**src/rtl/led_phase_sequencer_pkg.sv**
```systemverilog
// Shared definitions for the LED phase sequencer: FSM encoding, active-low
// seven-segment glyphs (seg[7]=dp, seg[6:0]=g..a) and anode select patterns.
package led_phase_sequencer_pkg;

    typedef enum logic [1:0] {
        ST_IDLE = 2'd0,
        ST_FILL = 2'd1,
        ST_FULL = 2'd2,
        ST_DONE = 2'd3
    } state_t;

    localparam logic [7:0] GLYPH_BLANK   = 8'hFF;
    localparam logic [7:0] GLYPH_P       = 8'h8C;
    localparam logic [7:0] GLYPH_LOWER_D = 8'hA1;
    localparam logic [7:0] GLYPH_DASH    = 8'hBF;
    localparam logic [7:0] GLYPH_F       = 8'h8E;
    localparam logic [7:0] DP_ON_MASK    = 8'h7F;

    localparam logic [3:0] AN_OFF  = 4'b1111;
    localparam logic [3:0] AN_DIG0 = 4'b1110;
    localparam logic [3:0] AN_DIG1 = 4'b1101;
    localparam logic [3:0] AN_DIG2 = 4'b1011;
    localparam logic [3:0] AN_DIG3 = 4'b0111;

    function automatic logic [7:0] hex_glyph(input logic [3:0] value);
        logic [7:0] g;
        case (value)
            4'h0:    g = 8'hC0;
            4'h1:    g = 8'hF9;
            4'h2:    g = 8'hA4;
            4'h3:    g = 8'hB0;
            4'h4:    g = 8'h99;
            4'h5:    g = 8'h92;
            4'h6:    g = 8'h82;
            4'h7:    g = 8'hF8;
            4'h8:    g = 8'h80;
            4'h9:    g = 8'h90;
            4'hA:    g = 8'h88;
            4'hB:    g = 8'h83;
            4'hC:    g = 8'hC6;
            4'hD:    g = 8'hA1;
            4'hE:    g = 8'h86;
            default: g = 8'h8E;
        endcase
        return g;
    endfunction

    // A divisor of 1 still needs a one-bit counter to keep the vectors legal.
    function automatic int count_width(input int divisor);
        return (divisor > 1) ? $clog2(divisor) : 1;
    endfunction

endpackage

```
**src/rtl/led_phase_sequencer_seg_scan.sv**
```systemverilog
// Four-digit multiplexer for an active-low seven-segment display; steps from
// digit 3 down to digit 0, holding each for SCAN_DIV cycles.
module led_phase_sequencer_seg_scan
    import led_phase_sequencer_pkg::*;
#(
    parameter int SCAN_DIV = 100_000
) (
    input  logic       clk,
    input  logic       rst_n,
    input  logic       enable,
    input  logic [7:0] glyph3,
    input  logic [7:0] glyph2,
    input  logic [7:0] glyph1,
    input  logic [7:0] glyph0,
    output logic [7:0] seg,
    output logic [3:0] an
);

    localparam int SCAN_W = count_width(SCAN_DIV);
    localparam logic [SCAN_W-1:0] SCAN_LAST = SCAN_W'(SCAN_DIV - 1);

    logic [SCAN_W-1:0] scan_cnt_q, scan_cnt_d;
    logic [1:0]        slot_q, slot_d;
    logic [1:0]        digit;
    logic [7:0]        glyph_sel;
    logic [3:0]        an_sel;

    // Runs regardless of enable so the digit rhythm never restarts mid-run.
    always_comb begin
        scan_cnt_d = scan_cnt_q + SCAN_W'(1);
        slot_d     = slot_q;
        if (scan_cnt_q == SCAN_LAST) begin
            scan_cnt_d = '0;
            slot_d     = slot_q + 2'd1;
        end
    end

    always_ff @(posedge clk or negedge rst_n) begin
        if (!rst_n) begin
            scan_cnt_q <= '0;
            slot_q     <= 2'd0;
        end else begin
            scan_cnt_q <= scan_cnt_d;
            slot_q     <= slot_d;
        end
    end

    assign digit = 2'd3 - slot_q;

    always_comb begin
        glyph_sel = GLYPH_BLANK;
        an_sel    = AN_OFF;
        case (digit)
            2'd3: begin glyph_sel = glyph3; an_sel = AN_DIG3; end
            2'd2: begin glyph_sel = glyph2; an_sel = AN_DIG2; end
            2'd1: begin glyph_sel = glyph1; an_sel = AN_DIG1; end
            default: begin glyph_sel = glyph0; an_sel = AN_DIG0; end
        endcase
    end

    assign seg = enable ? glyph_sel : GLYPH_BLANK;
    assign an  = enable ? an_sel : AN_OFF;

endmodule

```
**src/rtl/led_phase_sequencer.sv**
```systemverilog
// Multi-phase LED bar-fill sequencer: NUM_PHASES sweeps with step divider,
// pause, manual or timed advance, and a "P ?x" status readout.
module led_phase_sequencer
    import led_phase_sequencer_pkg::*;
#(
    parameter int LED_W        = 13,
    parameter int STEP_DIV     = 25_000_000,
    parameter int NUM_PHASES   = 4,
    parameter int AUTO_ADVANCE = 0,
    parameter int HOLD_DIV     = 50_000_000,
    parameter int SCAN_DIV     = 100_000
) (
    input  logic             CLOCK,
    input  logic             RESET_N,
    input  logic             start,
    input  logic             next,
    input  logic             pause,
    output logic [LED_W-1:0] LED,
    output logic [7:0]       seg,
    output logic [3:0]       an,
    output logic [3:0]       phase,
    output logic             phase_done,
    output logic             done
);

    localparam int TICK_W = count_width(STEP_DIV);
    localparam int HOLD_W = count_width(HOLD_DIV);
    localparam logic [TICK_W-1:0] TICK_LAST  = TICK_W'(STEP_DIV - 1);
    localparam logic [HOLD_W-1:0] HOLD_LAST  = HOLD_W'(HOLD_DIV - 1);
    localparam logic [3:0]        PHASE_LAST = 4'(NUM_PHASES - 1);
    localparam logic [LED_W-1:0]  LED_FULL   = {LED_W{1'b1}};

    state_t            state_q, state_d;
    logic [LED_W-1:0]  led_q, led_d;
    logic [3:0]        phase_q, phase_d;
    logic [TICK_W-1:0] tick_q, tick_d;
    logic [HOLD_W-1:0] hold_q, hold_d;
    logic              phase_done_q, phase_done_d;
    logic              advance;

    always_comb begin
        state_d      = state_q;
        led_d        = led_q;
        phase_d      = phase_q;
        tick_d       = tick_q;
        hold_d       = hold_q;
        phase_done_d = 1'b0;
        advance      = 1'b0;

        case (state_q)
            ST_IDLE, ST_DONE: begin
                if (start) begin
                    state_d = ST_FILL;
                    led_d   = '0;
                    phase_d = 4'd0;
                    tick_d  = '0;
                    hold_d  = '0;
                end
            end

            ST_FILL: begin
                // A full bar is seen one cycle after it lands, so the pulse
                // lines up with the FULL state rather than the last step.
                if (led_q == LED_FULL) begin
                    state_d      = ST_FULL;
                    phase_done_d = 1'b1;
                    hold_d       = '0;
                end else if (!pause) begin
                    if (tick_q == TICK_LAST) begin
                        led_d  = {led_q[LED_W-2:0], 1'b1};
                        tick_d = '0;
                    end else begin
                        tick_d = tick_q + TICK_W'(1);
                    end
                end
            end

            ST_FULL: begin
                if (phase_q == PHASE_LAST) begin
                    state_d = ST_DONE;
                end else if (AUTO_ADVANCE != 0) begin
                    if (!pause) begin
                        if (hold_q == HOLD_LAST) begin
                            advance = 1'b1;
                        end else begin
                            hold_d = hold_q + HOLD_W'(1);
                        end
                    end
                end else if (next) begin
                    advance = 1'b1;
                end

                if (advance) begin
                    state_d = ST_FILL;
                    led_d   = '0;
                    phase_d = phase_q + 4'd1;
                    tick_d  = '0;
                    hold_d  = '0;
                end
            end

            default: begin
                state_d = ST_IDLE;
                led_d   = '0;
            end
        endcase
    end

    always_ff @(posedge CLOCK or negedge RESET_N) begin
        if (!RESET_N) begin
            state_q      <= ST_IDLE;
            led_q        <= '0;
            phase_q      <= 4'd0;
            tick_q       <= '0;
            hold_q       <= '0;
            phase_done_q <= 1'b0;
        end else begin
            state_q      <= state_d;
            led_q        <= led_d;
            phase_q      <= phase_d;
            tick_q       <= tick_d;
            hold_q       <= hold_d;
            phase_done_q <= phase_done_d;
        end
    end

    assign LED        = led_q;
    assign phase      = phase_q;
    assign phase_done = phase_done_q;
    assign done       = (state_q == ST_DONE);

    logic [7:0] glyph_status;
    logic [7:0] glyph0;

    always_comb begin
        case (state_q)
            ST_FULL: glyph_status = GLYPH_F;
            ST_DONE: glyph_status = GLYPH_LOWER_D;
            default: glyph_status = GLYPH_DASH;
        endcase
        glyph0 = pause ? (glyph_status & DP_ON_MASK) : glyph_status;
    end

    led_phase_sequencer_seg_scan #(
        .SCAN_DIV (SCAN_DIV)
    ) u_seg_scan (
        .clk    (CLOCK),
        .rst_n  (RESET_N),
        .enable (state_q != ST_IDLE),
        .glyph3 (GLYPH_P),
        .glyph2 (GLYPH_BLANK),
        .glyph1 (hex_glyph(phase_q)),
        .glyph0 (glyph0),
        .seg    (seg),
        .an     (an)
    );

endmodule

```
**config.mk**
```make
export PLATFORM = asap7
export DESIGN_NAME = led_phase_sequencer
export DESIGN_NICKNAME = d
export VERILOG_FILES = /design/src/rtl/led_phase_sequencer_pkg.sv /design/src/rtl/led_phase_sequencer_seg_scan.sv /design/src/rtl/led_phase_sequencer.sv
export SDC_FILE = /design/constraint.sdc
export NUM_CORES = 1
export LEC_CHECK = 0
export BUFFER_PORTS_ARGS = -buffer_cell BUFx4_ASAP7_75t_R
export CORE_MARGIN = 1
export CORE_UTILIZATION = 65
export CORNER = TC
export CTS_CLUSTER_SIZE = 30
export DETAILED_ROUTE_END_ITERATION = 7
export PLACE_DENSITY = 0.84
export RECOVER_POWER = 25
export SYNTH_ARGS = -nofsm -noshare
export SYNTH_HDL_FRONTEND = slang
export SYNTH_SLANG_ARGS = --single-unit
```
**constraint.sdc**
```tcl
# times in ps, capacitances in fF
create_clock -name CLOCK -period 551 [get_ports CLOCK]
set_input_delay 0 -clock CLOCK [delete_from_list [all_inputs] [get_ports CLOCK]]
set_output_delay 0 -clock CLOCK [all_outputs]
set_load 5 [all_outputs]
```
**asap7_excerpts/config.mk**
```make
# Excerpt of asap7/config.mk
# A value set with ?= is a default, which the design's own settings replace.
export DONT_USE_CELLS          = *x1p*_ASAP7* *xp*_ASAP7*
export DONT_USE_CELLS          += SDF* ICG*
export PLACE_DENSITY ?= 0.60
export MIN_ROUTING_LAYER       ?= M2
export MIN_CLK_ROUTING_LAYER   ?= M4
export MAX_ROUTING_LAYER       ?= M7
```
**asap7_excerpts/tech.lef**
```lef
# Excerpt of asap7/lef/asap7_tech_1x_201209.lef
LAYER M1
  TYPE ROUTING ;
  DIRECTION VERTICAL ;
  PITCH 0.036 ;
  WIDTH 0.018 ;
END M1
LAYER M2
  TYPE ROUTING ;
  DIRECTION HORIZONTAL ;
  WIDTH 0.018 ;
  PITCH 0.045 0.036 ;
END M2
LAYER M3
  TYPE ROUTING ;
  DIRECTION VERTICAL ;
  PITCH 0.036 ;
  WIDTH 0.018 ;
END M3
LAYER M4
  TYPE ROUTING ;
  DIRECTION HORIZONTAL ;
  PITCH 0.048 ;
  WIDTH 0.024 ;
END M4
LAYER M5
  TYPE ROUTING ;
  DIRECTION VERTICAL ;
  PITCH 0.048 ;
  WIDTH 0.024 ;
END M5
LAYER M6
  TYPE ROUTING ;
  DIRECTION HORIZONTAL ;
  PITCH 0.064 ;
  WIDTH 0.032 ;
END M6
LAYER M7
  TYPE ROUTING ;
  DIRECTION VERTICAL ;
  PITCH 0.064 ;
  WIDTH 0.032 ;
  TYPE ROUTING ;
  DIRECTION VERTICAL ;
END M7
# Excerpt of asap7/lef/asap7sc7p5t_28_R_1x_220121a.lef
SITE asap7sc7p5t
  CLASS CORE ;
  SIZE 0.054 BY 0.270 ;
END asap7sc7p5t
```
**asap7_excerpts/setRC.tcl**
```tcl
# Excerpt of asap7/setRC.tcl
# Resistance in kohm and capacitance in fF, per um of wire. Final timing uses extracted values instead.
set_layer_rc -layer M2 -resistance 4.62311E-02 -capacitance 1.84542E-01
set_layer_rc -layer M3 -resistance 3.63251E-02 -capacitance 1.53955E-01
set_layer_rc -layer M4 -resistance 2.03083E-02 -capacitance 1.89434E-01
set_layer_rc -layer M5 -resistance 1.93005E-02 -capacitance 1.71593E-01
set_layer_rc -layer M6 -resistance 1.18619E-02 -capacitance 1.76146E-01
set_layer_rc -layer M7 -resistance 1.25311E-02 -capacitance 1.47030E-01
set_wire_rc -signal -resistance 3.23151E-02 -capacitance 1.73323E-01
set_wire_rc -clock -resistance 5.13971E-02 -capacitance 1.44549E-01
```
**asap7_excerpts/cells.lib**
```liberty
/* Excerpt of the cell library that the flow read, with its values unchanged. It holds, for a
   selection of cell families, the type with the most total area after synthesis of run 1. It also
   covers part of the worst setup path after synthesis of run 1. Some of that path's arcs have their
   delay table, with only the index points near the path's slews and loads. Where several tables fit
   an arc's edges, the slowest sets its delay; tables that set no delay on this path are left out.
   All files have the units and conditions of the first. Everything else is left out. */
/* asap7/lib/NLDM/asap7sc7p5t_AO_RVT_TT_nldm_211120.lib.gz */
library (asap7sc7p5t_AO_RVT_TT_nldm_211120) {
  delay_model : table_lookup;
  capacitive_load_unit (1,ff);
  leakage_power_unit : "1pW";
  time_unit : "1ps";
  voltage_unit : "1V";
  input_threshold_pct_fall : 50;
  input_threshold_pct_rise : 50;
  nom_temperature : 25;
  nom_voltage : 0.7;
  output_threshold_pct_fall : 50;
  output_threshold_pct_rise : 50;
  slew_lower_threshold_pct_fall : 10;
  slew_lower_threshold_pct_rise : 10;
  slew_upper_threshold_pct_fall : 90;
  slew_upper_threshold_pct_rise : 90;
  operating_conditions (PVT_0P7V_25C) {
    process : 1;
    temperature : 25;
    voltage : 0.7;
  }
  cell (AO21x1_ASAP7_75t_R) {
    area : 0.08748;
    leakage_power () {
      value : 121.333;
    }
    pin (Y) {
      direction : output;
      function : "(A1 * A2) + (B)";
    }
    pin (A1) {
      direction : input;
      capacitance : 0.556025;
    }
    pin (A2) {
      direction : input;
      capacitance : 0.57002;
    }
    pin (B) {
      direction : input;
      capacitance : 0.570737;
    }
  }
}
/* asap7/lib/NLDM/asap7sc7p5t_INVBUF_RVT_TT_nldm_220122.lib.gz */
library (asap7sc7p5t_INVBUF_RVT_TT_nldm_211120) {
  lu_table_template (delay_template_7x7_x1) {
    variable_1 : input_net_transition;
    variable_2 : total_output_net_capacitance;
  }
  cell (BUFx3_ASAP7_75t_R) {
    area : 0.08748;
    pin (Y) {
      direction : output;
      function : "A";
      timing () {
        related_pin : "A";
        timing_sense : positive_unate;
        timing_type : combinational;
        cell_fall (delay_template_7x7_x1) {
          index_1 ("10, 20");
          index_2 ("2.88, 5.76");
          values ( \
            "20.5664, 24.3236", \
            "24.2364, 27.9728" \
          );
        }
      }
    }
    pin (A) {
      direction : input;
      capacitance : 0.62959;
    }
  }
}
/* asap7/lib/NLDM/asap7sc7p5t_SEQ_RVT_TT_nldm_220123.lib */
library (asap7sc7p5t_SEQ_RVT_TT_nldm_220123) {
  lu_table_template (delay_template_7x7) {
    variable_1 : input_net_transition;
    variable_2 : total_output_net_capacitance;
  }
  cell (DFFASRHQNx1_ASAP7_75t_R) {
    area : 0.37908;
    leakage_power () {
      value : 288.555;
    }
    pin (QN) {
      direction : output;
      function : "IQN";
      timing () {
        related_pin : "CLK";
        timing_sense : non_unate;
        timing_type : rising_edge;
        cell_fall (delay_template_7x7) {
          index_1 ("5, 10");
          index_2 ("1.44, 2.88, 5.76, 11.52");
          values ( \
            "58.133, 67.2161, 80.6453, 102.26", \
            "59.8579, 68.9454, 82.3745, 103.994" \
          );
        }
      }
    }
    pin (CLK) {
      direction : input;
      capacitance : 0.462899;
    }
    pin (D) {
      direction : input;
      capacitance : 0.561679;
    }
    pin (RESETN) {
      direction : input;
      capacitance : 0.73979;
    }
    pin (SETN) {
      direction : input;
      capacitance : 1.07945;
    }
    ff (IQN,IQNN) {
      clear : "!SETN";
      clocked_on : "CLK";
      next_state : "!D";
      preset : "!RESETN";
    }
  }
}
/* asap7/lib/NLDM/asap7sc7p5t_SIMPLE_RVT_TT_nldm_211120.lib.gz */
library (asap7sc7p5t_SIMPLE_RVT_TT_nldm_211120) {
  lu_table_template (delay_template_7x7_x1) {
    variable_1 : input_net_transition;
    variable_2 : total_output_net_capacitance;
  }
  cell (AND2x4_ASAP7_75t_R) {
    area : 0.1458;
    pin (Y) {
      direction : output;
      function : "(A * B)";
      timing () {
        related_pin : "B";
        timing_sense : positive_unate;
        timing_type : combinational;
        cell_rise (delay_template_7x7_x1) {
          index_1 ("10, 20, 40");
          index_2 ("2.88, 5.76");
          values ( \
            "20.1789, 23.7591", \
            "23.3771, 26.9482", \
            "28.2726, 31.9331" \
          );
        }
      }
    }
    pin (A) {
      direction : input;
      capacitance : 1.02282;
    }
    pin (B) {
      direction : input;
      capacitance : 0.986417;
    }
  }
  cell (OR3x1_ASAP7_75t_R) {
    area : 0.08748;
    leakage_power () {
      value : 98.7865;
    }
    pin (Y) {
      direction : output;
      function : "(A) + (B) + (C)";
    }
    pin (A) {
      direction : input;
      capacitance : 0.591509;
    }
    pin (B) {
      direction : input;
      capacitance : 0.553062;
    }
    pin (C) {
      direction : input;
      capacitance : 0.553348;
    }
  }
  cell (OR4x1_ASAP7_75t_R) {
    area : 0.10206;
    pin (Y) {
      direction : output;
      function : "(A) + (B) + (C) + (D)";
      timing () {
        related_pin : "C";
        timing_sense : positive_unate;
        timing_type : combinational;
        cell_fall (delay_template_7x7_x1) {
          index_1 ("20, 40, 80");
          index_2 ("2.88, 5.76");
          values ( \
            "49.7185, 60.7637", \
            "53.553, 64.5761", \
            "59.9944, 71.2785" \
          );
        }
      }
      timing () {
        related_pin : "D";
        timing_sense : positive_unate;
        timing_type : combinational;
        cell_fall (delay_template_7x7_x1) {
          index_1 ("20, 40, 80");
          index_2 ("0.72, 1.44, 2.88");
          values ( \
            "39.549, 43.6281, 50.2253", \
            "42.9612, 47.0284, 53.5922", \
            "47.8582, 52.0525, 58.8766" \
          );
        }
      }
    }
    pin (A) {
      direction : input;
      capacitance : 0.596175;
    }
    pin (B) {
      direction : input;
      capacitance : 0.551855;
    }
    pin (C) {
      direction : input;
      capacitance : 0.547777;
    }
    pin (D) {
      direction : input;
      capacitance : 0.567232;
    }
  }
  cell (OR5x1_ASAP7_75t_R) {
    area : 0.11664;
    pin (Y) {
      direction : output;
      function : "(A) + (B) + (C) + (D) + (E)";
      timing () {
        related_pin : "C";
        timing_sense : positive_unate;
        timing_type : combinational;
        cell_fall (delay_template_7x7_x1) {
          index_1 ("5, 10, 20, 40");
          index_2 ("1.44, 2.88");
          values ( \
            "47.5751, 54.8242", \
            "48.6544, 55.9246", \
            "50.6988, 57.9767", \
            "54.5835, 61.8386" \
          );
        }
      }
    }
    pin (A) {
      direction : input;
      capacitance : 0.516661;
    }
    pin (B) {
      direction : input;
      capacitance : 0.469667;
    }
    pin (C) {
      direction : input;
      capacitance : 0.468006;
    }
    pin (D) {
      direction : input;
      capacitance : 0.468636;
    }
    pin (E) {
      direction : input;
      capacitance : 0.505944;
    }
  }
  cell (XOR2x2_ASAP7_75t_R) {
    area : 0.16038;
    pin (Y) {
      direction : output;
      function : "(A * !B) + (!A * B)";
      timing () {
        related_pin : "B";
        timing_sense : negative_unate;
        timing_type : combinational;
        when : "A";
        cell_rise (delay_template_7x7_x1) {
          index_1 ("10, 20, 40");
          index_2 ("1.44, 2.88");
          values ( \
            "34.2749, 38.0655", \
            "37.7394, 41.5295", \
            "43.6157, 47.4716" \
          );
        }
      }
    }
    pin (A) {
      direction : input;
      capacitance : 0.920837;
    }
    pin (B) {
      direction : input;
      capacitance : 0.972031;
    }
  }
}
```
==> The excerpt's cells in the synthesized netlist of run 1 <==
{ "synth_cell_usage": {"columns": ["cell", "count", "total_area_um2"], "rows": [
  ["DFFASRHQNx1", 64, 24.261],
  ["AO21x1", 28, 2.449],
  ["OR3x1", 28, 2.449],
  ["XOR2x2", 13, 2.085],
  ["OR4x1", 18, 1.837],
  ["OR5x1", 9, 1.050],
  ["BUFx3", 3, 0.262],
  ["AND2x4", 1, 0.146],
  ["types not in the excerpt (27)", 213, 19.698],
  ["total", 377, 54.238]
]} }

==> Slew, load and delay along the worst setup path after synthesis of run 1 <==
No wires, ideal clock.
{ "synth_launch": {"path_kind": "reg2reg", "launch_clock_arrival_ps": 0.0} }
{ "synth_arcs": {"columns": ["cell", "pins", "edges", "input_slew_ps", "fanout", "output_load_fF", "arc_delay_ps", "t_out_ps"], "rows": [
  ["DFFASRHQNx1", "CLK->QN", "rise->fall", 0.0, 4, 3.03, 66.2, 66.2],
  ["OR5x1", "D->Y", "fall->fall", 39.1, 1, 0.63, 50.7, 116.9],
  ["BUFx3", "A->Y", "fall->fall", 15.6, 8, 5.54, 26.1, 142.9],
  ["OR5x1", "C->Y", "fall->fall", 17.1, 3, 1.72, 51.5, 194.4],
  ["OR4x1", "C->Y", "fall->fall", 23.6, 7, 4.36, 56.1, 250.5],
  ["OR4x1", "D->Y", "fall->fall", 38.4, 1, 0.96, 44.1, 294.6],
  ["XOR2x2", "B->Y", "fall->rise", 16.4, 1, 0.99, 35.3, 329.9],
  ["AND2x4", "B->Y", "rise->rise", 11.0, 1, 0.56, 17.6, 347.5]
]} }
{ "synth_capture": {"arrival_time_ps": 347.5, "t_required_ps": 532.5, "slack_ps": 184.9} }

==> results of run 1 <==
## final cells by class
| cell class | instances | area (um2) |
|---|---|---|
| multi-input cells | 251 | 26.67 |
| flip-flops and latches | 64 | 24.26 |
| fillers | 410 | 17.73 |
| repair buffers | 42 | 4.082 |
| tie cells | 64 | 2.799 |
| well taps | 66 | 1.925 |
| inverters | 42 | 1.837 |
| clock buffers | 13 | 1.443 |
| clock inverters | 1 | 0.08748 |
## flip-flops by register name, indices dropped and copies added (netlist names)
name,cells
u_seg_scan.slot_q,2
LED,13
state_q,2
phase_done,1
tick_q,25
u_seg_scan.scan_cnt_q,17
phase,4
## worst paths after layout
check | depth (start not counted) | end | startpoint | slack [ps]
worst max-delay path | 6 | tick_q[12] | state_q[1] | 128
worst min-delay path | 4 | phase[0] | next | 9
worst max register to register | 6 | tick_q[12] | state_q[1] | 128
worst min register to register | 1 | tick_q[24] | tick_q[24] | 54
max in group asynchronous | 5 | tick_q[12] | RESET_N | 426
min in group asynchronous | 5 | u_seg_scan.scan_cnt_q[9] | RESET_N | 53
## synth_stat cells (all sizes together)
cell type   n  area, um2
DFFASRHQN  64      24.26
INV        42      1.837
AO21       29      2.552
OR3        28      2.449
AND2       24      2.158
BUF        19      1.429
NOR2       18      1.575
OR4        18      1.837
AND3       16      1.400
NAND2      13      1.137
OAI22      13      1.895
XOR2       13      2.085
OAI21      12      1.400
XNOR2      10      1.618
OR2         9     0.7873
OR5         9      1.050
AND4        7     0.7144
OA211       6     0.6998
OA21        6     0.6124
AO32        5     0.5832
AND5        4     0.4666
AO221       2     0.2916
AOI21       2     0.2333
AO22        1     0.1312
AOI211      1     0.1750
AOI221      1     0.2041
AOI22       1     0.1458
NAND3       1     0.1604
NOR3        1     0.1604
OA22        1     0.1458
TIEHI       1    0.04374
## through the flow
step	util, %	setup slack [ps]	hold WS (ps)	cell area [um2]	total power [uW]
after detailed placement	75.54	143.1	34.76	61.06	174.3
after floorplan	-	184.9	-21.16	56.99	168.9
after global placement	75.54	154.0	34.00	61.06	173.4
final	78.07	128.3	9.195	63.10	264.8
after CTS	78.10	135.1	0.3968	63.13	265.3
after global routing	78.07	117.8	4.682	63.10	273.7
## power groups by stage
stage | combinational, uW | sequential (uW) | clock, uW
floorplan | 62.5 | 106 | 0
global placement | 64.0 | 109 | 0
detailed placement | 64.6 | 110 | 0
CTS | 65.6 | 107 | 93.0
global route | 68.7 | 107 | 97.6
finish | 65.8 | 107 | 92.4
## timing repair
| action | 4_1_cts | 5_1_grt |
|---|---|---|
| hold endpoints to repair | 67 | 1 |
| setup endpoints to repair | 0 | 0 |
| hold buffers | 6 | 1 |
## cell families after synthesis
| logic type | share of synthesized area (%) |
|---|---|
| compound gates | 16.72 |
| flops | 44.73 |
| other cells | 0.08065 |
| buf+inv | 6.022 |
| xor+xnor | 6.828 |
| simple gates | 25.62 |
## per-layer routing
| metal | up-vias | global-route usage, % |
|---|---|---|
| M6 | 0 | 0 |
| M1 | 1453 | - |
| M4 | 31 | 2.613 |
| M3 | 294 | 18.29 |
| M5 | 0 | 3.189 |
| M7 | - | 0 |
| M2 | 2112 | 23.41 |
## worst max-delay path, cell delays in order (launching register included)
cell and delay (ps):
DFFASRHQNx1_ASAP7_75t_R 95, INVx1_ASAP7_75t_R 44, AND3x1_ASAP7_75t_R 47, AOI221x1_ASAP7_75t_R 87, OR2x2_ASAP7_75t_R 63, OR4x1_ASAP7_75t_R 44, AOI211x1_ASAP7_75t_R 16
==> metrics list, run 1 <==
- Across the run, the number of max-cap violations was 0.
* Finished Layout Cells: 543
- Summed over all nets, wire length on M3 after detailed routing comes to roughly 470 um.
* Crit Path Class: reg2reg
* Routed wire length per instance: 1.735 um
- Largest voltage drop on the vdd net: 1752 uV
* Element type at the critical path start: flip-flop
- Number of placed cells counting well taps: 522
- The clock network burns 34.9% of the power.
- Dividing the final minimum period by the clock period gives 76.71%.
* Sequential share of power: 40.3%
- First-pass detailed-route iteration total: 4
- Cell at the root of the clock tree: BUFx2_ASAP7_75t_R
* Count of vias placed by the detailed router: 3890
* Final Hold Viols: 0
- The flow ran to the end, and the final reports show no timing, DRC or antenna violations.
* Final setup skew: between 7 and 8 ps
- The initial utilization of the core area, before any placement, comes to 67.10%.
- Cell area after synthesis: 54.24 um2
* H-tree depth: 3
- Synthesized flop and latch total: 64
- Number of buffers added on ports: 35
- In this run the power spent charging and discharging nets is ~100 uW.
- Worst Hold Class: in2reg
- Die ar.: 124.0 um2
* Die extent in y: around 11 um
- Distinct cells, synth: 35
* CTS clock-pin slew for the worst setup and hold paths: ~31 ps
- TritonCTS built the clock tree.
- Shortest clock period the worst path allows after layout: 422.7 ps
- Maximum number of pins on one net before global-route repair: 65
- Total of endpoints with negative setup slack in the final report: 0
- Total wire length: between 900 and 1000 um
- Residual overflow from global routing: 0
- For this design the top-level I/O count stands at 36.
* # DRC: 0
- Vias per Instance: around 7.2
* Count of nets after finishing: 479
- Worst-skew pair later-pin latency: 63 ps
- In this run the post-CTS setup repair buffer count came out at 0.
* Critical path data arrival time: 462 ps
- In this run the power density over the cells is between 4000 and 5000 mW/mm2.
* Total routed wire length on the M2 layer: roughly 350 um
- After routing, the total negative slack on setup checks comes to 0 ps.
- Fraction of layout instances using a drive strength above 1: between 20% and 30%
* Warning count from the yosys run: 1
- GPL Wtd Cong: about 0.59
- Number of nets with antenna violations after detailed routing: 0
- Number of instances in the synthesized netlist: 377
- Share of synthesized area occupied by flip-flops and latches: ~45%
- After the first detailed-routing iteration, the DRC count stood at 104.
- Post-detail-place hpwl: between 600 and 700 um
- Standard-cell rows: 33
- The first global-routing pass estimated roughly 1600 um of wire.
- Top library cells by usage in the layout, fill and taps aside: DFFASRHQNx1_ASAP7_75t_R (64), TIEHIx1_ASAP7_75t_R (64), INVx1_ASAP7_75t_R (42), BUFx4_ASAP7_75t_R (35)
* Crit-path max FO: 15
- Layout Area Growth over Synthesis: 16.34%
- Counting the buffers created by CTS gives 9.
- STA classifies the critical path endpoint as a flip-flop.
- The final count of pins violating max slew is 0.
* Clock Sinks: 64
- STA puts the critical path data required time at just under 600 ps.
* Number of diodes: 0
- For the pin with the worst max-slew slack, the measured transition is around 280 ps.
* Fmax: between 2000 and 2500 MHz
- Mean instance size in the synthesized netlist: between 0.1 and 0.15 um2
- Headroom to the max-slew limit came out at a little under an eighth.
- The floorplan step set the die width to around 11 um.
- In this run the standard cell core region covers about 81 um2.
- Leakage dissipation: 0.05079 uW
- Internal power: between 150 and 200 uW
* Unrepaired setup endpoints after global routing: no
- The highest metal layer carrying signal wires in the routed design is M5.
- Clock Tree Buf Depth: 2
- Combinational logic burns 24.8% of the power.
* Switching part of the total: 36.67%
* Routed wire length on M4: around 97 um
- Number of global-route vias before repair: about 3500
- All-layer global routing usage: under 10%
No activity file was read; power rests on OpenSTA's default activity.
==> inputs of run 2 (changes only) <==
CORE_UTILIZATION = 54   (was 65)
PLACE_DENSITY = 0.75   (was 0.84)
clock period = 380 ps   (was 551 ps; I/O delays follow)
==> run 2 against run 1 <==
Effect of this change:
- flip-flop and latch count is the same
- largest cell class unchanged
- combinational power grew 69%
- final area rose by 3.6%
- total power increased by 47%
- clock skew shrank 0.63 ps
- wire length is 6.3% higher
==> metrics list, run 2 (synthesis gave the netlist of run 1 again) <==
- The run finished with clean final reports.
* Total wire length: 1001 um (+6.3%)
* First-pass GRT wire length: 1638 um (+4.7%)
* Worst Hold Class: in2reg
- CTS clock-pin slew for the worst setup and hold paths: 34 ps (+3 ps)
- Final setup skew: 6.469 ps (-0.6286 ps)
- The number of design rule violations left after detail routing came to 0 (unchanged).
- The final cycle utilization of the critical path was 95.85% (+19 points).
- The routed wirelength normalized by instance count came to 1.741 um (+0.35%).
* Critical path data arrival time: 412 ps (-50 ps)
* Clock buffer count from CTS: 9 (unchanged)
* Tightest Pin Transition: 296.8 ps (+14.90 ps)
- The final count of pins violating max slew was 0 (unchanged).
* Cell breakdown of the critical path: OR5x1 -> OR5x1 -> OR4x1 -> OR4x1 -> XOR2x2 -> AND2x4
* Number of flip-flops under the largest register name: 25 (unchanged)
* Number of diodes: 0 (unchanged)
- Max stage delay cell, worst path: DFFASRHQNx1_ASAP7_75t_R
- The critical path required time was 428 ps (-163 ps).
- Clock Sinks: 64 (unchanged)
- Maximum number of pins on one net before global-route repair: 65 (unchanged)
- Layout Area Growth over Synthesis: 20.48%
- The number of vias per cell after detailed routing was 7.059 (-1.5%).
* All-layer global routing usage: 8.382% (-1.3 points)
- The HPWL reported at the end of detailed placement was 707.6 um (+3.2%).
- The effective utilization at floorplan came to 55.86% (-11 points).
* Endpoint kind of the worst setup timing path: flip-flop
- The core footprint was 97.10 um2 (+20%).
- The number of hold violations in the final report was 0 (unchanged).
* Crit Path Class: reg2reg
- Fmax: 2745 MHz (+16%)
* Violation count after the first detailed-routing iteration: 100 (-3.8%)
* Worst reg-to-reg path cell count: 6 (unchanged)
* Largest voltage drop on the vdd net: 2212 uV (+26%)
- The count of port buffers added during placement was 35 (unchanged).
- Die extent in y: 12.02 um (+8.0%)
- Total of endpoints with negative setup slack in the final report: 0 (unchanged)
- Largest register by flop count: tick_q
- In this run the worst setup path begins at tick_q[1].
- The M3 wire length came to 505 um (+8.1%).
- The final weighted congestion in routability-driven placement is 0.5838 (-1.6%).
- Clock Tree Buf Depth: 2 (unchanged)
* Number of nets with antenna violations after detailed routing: 0 (unchanged)
- Register-to-register path setup slack: 16 ps (-113 ps)
- Clock tree from TritonCTS: done
- The number of rows created at floorplan was 36 (+9.1%).
- Number of maximum-capacitance violations: 0 (unchanged)
* # IOs: 36 (unchanged)
* Element type at the critical path start: flip-flop
- The most critical setup path has its endpoint at tick_q[23].
- Top Family by Delay on Critical Path: simple AND/OR/NAND/NOR gates
- The number of nets in the final layout came to 503 (+5.0%).
- In the layout the commonest cells are DFFASRHQNx1_ASAP7_75t_R (64), TIEHIx1_ASAP7_75t_R (64), INVx1_ASAP7_75t_R (42), BUFx4_ASAP7_75t_R (35).
- The residual overflow from global routing is 0 (unchanged).
- The post-CTS setup buffer count is 0 (unchanged).
* R2r startpoint: tick_q[1]
* Count of fill cells added during filler insertion: 540 (+32%)
* WP depth: 6 (unchanged)
* Number of placed cells counting well taps: 551 (+5.6%)
- Critical path's largest stage delay: 78 ps (-17 ps)
- The die boundary width is 12.02 um (+8.0%).
* First-pass detailed-route iteration total: 2 (-2)
- Setup repair after global routing left no endpoint under its margin.
- Slew margin rel.: 7.258% (-4.7 points)
- Die ar.: 144.5 um2 (+17%)
- Shortest clock period the worst path allows after layout: 364.2 ps (-58.44 ps)
- P per Cell Area: 5950 mW/mm2 (+42%)
- Crit-path max FO: 7 (-8)
- The number of buffers and inverters on the critical path came to 0 (-1).
- Number of global-route vias before repair: 3659 (+5.1%)
- Fraction of layout instances using a drive strength above 1: 30.02% (+3.8 points)
* Worst-skew pair later-pin latency: 63 ps (about the same)
- The number of cells in the finished layout apart from fillers is 575 (+5.9%).
- The number of H-tree levels is 3 (unchanged).
* Endpoint of the most critical register-to-register path: tick_q[23]
- Routed wire length on M4: 89 um (-8.2%)
- The M2 wire length was 376 um (+8.0%).
* Total Negative Setup Slacks: 0 ps (unchanged)
- Count of vias placed by the detailed router: 4059 (+4.3%)
- The static leakage is 0.05514 uW (+8.6%).
* Cell at the root of the clock tree: BUFx2_ASAP7_75t_R
==> run 2: worst min-delay path: stages <==
cell                 delay, ps
BUFx2_ASAP7_75t_R           13
BUFx4_ASAP7_75t_R           24
OR3x1_ASAP7_75t_R           16
OA211x2_ASAP7_75t_R         22
==> run 2: worst min-delay path by stage <==
stage	start	to	slack, ps	cells past startpoint
after floorplan	RESET_N	LED[0]	-21	0
after global placement	RESET_N	phase[2]	36	1
after detailed placement	RESET_N	phase[2]	37	1
after CTS	next	phase[0]	2	4
after global routing	start	state_q[1]	13	4
final	start	state_q[1]	15	4
==> run 2: final cells by class <==
cell class / count / area (um2) / share of cell area (%)
multi-input cells: 251 / 26.67 / 40.81
flip-flops and latches: 64 / 24.26 / 37.13
repair buffers: 66 / 6.167 / 9.438
tie cells: 64 / 2.799 / 4.284
well taps: 72 / 2.100 / 3.213
inverters: 42 / 1.837 / 2.811
clock buffers: 12 / 1.210 / 1.852
clock inverters: 4 / 0.3062 / 0.4685
==> run 2: layer usage <==
layer / GRT usage [%] / part of all wire (%)
M7: 0 / 0
M6: 0 / 0
M5: 3.086 / 2.9
M4: 2.036 / 8.9
M3: 16.36 / 50
M2: 19.73 / 38
==> run 2: repair_timing <==
| action | in CTS | in global routing |
|---|---|---|
| hold buffers | 7 | 1 |
| setup endpoints to repair | 0 | 0 |
| endpoints found under the hold margin | 68 | 1 |
==> run 2: metrics by stage <==
stage | setup slack [ps] | power (uW) | hold slack [ps] | cell area, um2 | util [%]
after CTS | 21.58 | 390.1 | 2.482 | 65.38 | 67.33
after global placement | 31.20 | 260.7 | 36.00 | 63.25 | 65.14
after floorplan | 13.94 | 244.8 | -21.16 | 56.99 | -
final | 15.76 | 388.8 | 15.03 | 65.35 | 67.30
after global routing | 14.67 | 402.4 | 13.29 | 65.35 | 67.30
after detailed placement | 25.64 | 261.9 | 36.85 | 63.25 | 65.14
==> run 2: power by group <==
group | leakage, uW | total (uW) | internal [uW] | switching, uW
clock network | 0.00173 | 129 | 56.5 | 72.9
registers | 0.00942 | 148 | 137 | 11.3
logic | 0.0440 | 111 | 46.9 | 64.2
total | 0.0551 | 389 | 240 | 148
==> inputs of run 3 (changes only) <==
SETUP_SLACK_MARGIN = 20.0   (was not set)
==> run 3 against run 2 <==
Effect of this change:
- final cell count shrank 0.35%
- register-to-register slack gained 12 ps
- critical path depth is the same
- non-clock buffer count shrank 2
==> metrics list, run 3 (synthesis gave the netlist of run 1 again) <==
- The critical path is of the reg2reg type.
* Total of endpoints with negative setup slack in the final report: 0 (unchanged)
- Largest register by flop count: tick_q
* Total core area: 97.10 um2 (unchanged)
- The effective utilization at floorplan came to 55.86% (unchanged).
- Req. time, crit path: 421 ps (-6 ps)
- Final setup skew: 6.135 ps (-0.3332 ps)
- The power per standard cell area is 6064 mW/mm2 (+1.9%).
- TritonCTS built the clock tree.
* Outcome: complete, no violations
* Routed wire length per instance: 1.729 um (-0.65%)
* Largest voltage drop on the vdd net: 2317 uV (+4.7%)
- The starting DRC count in detailed routing was 82 (-18%).
* Endpoint kind of the worst setup timing path: flip-flop
* Residual overflow from global routing: 0 (unchanged)
- Number of flip-flops under the largest register name: 25 (unchanged)
- Count of vias placed by the detailed router: 3962 (-2.4%)
- Horizontal die dimension: 12.02 um (unchanged)
- Final Hold Viols: 0 (unchanged)
* First-pass GRT wire length: 1664 um (+1.6%)
* Layout Area Growth over Synthesis: 20.19%
- Setup repair after global routing could not meet its margin everywhere.
- The top fanout value on the critical path came to 19 (+12).
- Critical path data arrival time: 394 ps (-18 ps)
* Top library cells by usage in the layout, fill and taps aside: DFFASRHQNx1_ASAP7_75t_R (64), TIEHIx1_ASAP7_75t_R (64), INVx1_ASAP7_75t_R (42), BUFx4_ASAP7_75t_R (35)
- The final count of pins violating max slew is 0 (unchanged).
- Worst hold slack: 5.997 ps (-9.029 ps)
* Fmax: 2836 MHz (+3.3%)
- Post-route cell area: 65.19 um2 (-0.25%)
* Clock buffer count from CTS: 9 (unchanged)
* Number of buffers added on ports: 35 (unchanged)
- Standard-cell rows: 36 (unchanged)
- Final critical-path share of the clock period: 92.81% (-3.0 points)
- The total routing resource utilization after global routing is 8.510% (+0.13 points).
- Total wire length: 991 um (-1.0%)
* Vias per Instance: 6.914 (-2.0%)
- Die extent in y: 12.02 um (unchanged)
- STA classifies the critical path startpoint as a flip-flop.
- The first-pass iteration count of the detailed router came to 3 (+1).
* Clock Sinks: 64 (unchanged)
* Number of nets with antenna violations after detailed routing: 0 (unchanged)
- The M2 wire length came to 370 um (-1.6%).
- Routed wire length on M4: 100 um (+12%)
- Post-detail-place hpwl: 706.8 um (-0.11%)
* Clock Tree Buf Depth: 2 (unchanged)
* Leakage dissipation: 0.05458 uW (-1.0%)
* Layout Utilization: 67.13% (-0.17 points)
- The path class of the tightest hold or removal check is in2reg.
- Total M3 wirelength after detailed routing: 496 um (-1.8%)
- Worst-skew pair later-pin latency: 64 ps (about the same)
- The via count of the first global-routing pass is 3685 (+0.71%).
- The number of cells in the finished layout apart from fillers came to 573 (-0.35%).
- The number of H-tree levels came to 3 (unchanged).
- The number of cells after detailed placement was 544 (-1.3%).
- Number of diodes: 0 (unchanged)
- The slew at the pin closest to its max-slew limit is 291.7 ps (-5.026 ps).
* Total Negative Setup Slacks: 0 ps (unchanged)
* Die ar.: 144.5 um2 (unchanged)
- The clock transition at the register clock pins on the worst setup and hold paths after CTS was 34 ps (about the same).
- Number of maximum-capacitance violations: 0 (unchanged)
- CTS placed an instance of BUFx2_ASAP7_75t_R at the clock tree root.
- The clock period minus final worst setup slack was 352.7 ps (-11.58 ps).
- The number of design rule violations left after detail routing was 0 (unchanged).
* Count of nets after finishing: 501 (-0.40%)
- Cell area after placement: 62.64 um2 (-0.97%)
* Maximum number of pins on one net before global-route repair: 65 (unchanged)
* Fraction of layout instances using a drive strength above 1: 29.94% (-0.080 points)
- # IOs: 36 (unchanged)
* Slew margin rel.: 8.829% (+1.6 points)
* GPL Wtd Cong: 0.5752 (-1.5%)
## run 3: path summary, 6_finish.rpt
| kind | from | endpoint | slack, ps | depth (start not counted) |
|---|---|---|---|---|
| worst max-delay path | LED[7] | LED[2] | 27 | 6 |
| worst min-delay path | next | phase[0] | 6 | 4 |
| worst max register to register | LED[7] | LED[2] | 27 | 6 |
| worst min register to register | tick_q[24] | tick_q[24] | 55 | 1 |
| max in group asynchronous | RESET_N | u_seg_scan.scan_cnt_q[5] | 260 | 5 |
| min in group asynchronous | RESET_N | phase[2] | 52 | 5 |
## run 3: layer usage
| metal | part of all wire [%] | vias to the layer above | GRT usage [%] |
|---|---|---|---|
| M1 | - | 1499 | - |
| M2 | 37 | 2194 | 20.04 |
| M3 | 50 | 239 | 16.61 |
| M4 | 10 | 30 | 2.715 |
| M5 | 2.4 | 0 | 2.441 |
| M6 | 0 | 0 | 0 |
| M7 | 0 | - | 0 |
## run 3: repair_timing
item / CTS / global route
setup buffers: 1 / 5
hold buffers: 7 / 0
pin swaps: 0 / 0
hold endpoints to repair: 68 / 0
setup endpoints to repair: 1 / 9
## run 3: area by class of cell
cell class	count	area [um2]
clock buffers	12	1.181
clock inverters	4	0.3208
fillers	496	31.92
inverters	42	1.837
multi-input cells	251	26.68
flip-flops and latches	64	24.26
well taps	72	2.100
tie cells	64	2.799
repair buffers	64	6.007
## run 3: power by group
part           leakage [uW]  internal, uW  switching [uW]  total, uW
Clock               0.00169          54.5            74.5        129
Sequential          0.00942           137            10.7        148
Combinational        0.0435          51.7            66.9        119
## run 3: critical path: stages (launching register included)
cell	delay (ps)
DFFASRHQNx1_ASAP7_75t_R	81
OR4x1_ASAP7_75t_R	44
OR4x1_ASAP7_75t_R	53
OA21x2_ASAP7_75t_R	39
AO21x1_ASAP7_75t_R	24
AND2x2_ASAP7_75t_R	55
OAI22x1_ASAP7_75t_R	27
## run 3: metrics by stage
step,setup WS (ps),total power (uW)
global route,17.87,410.3
global placement,25.84,258.2
finish,27.34,395.3
CTS,22.71,389.5
floorplan,14.56,244.9
detailed placement,23.21,259.8
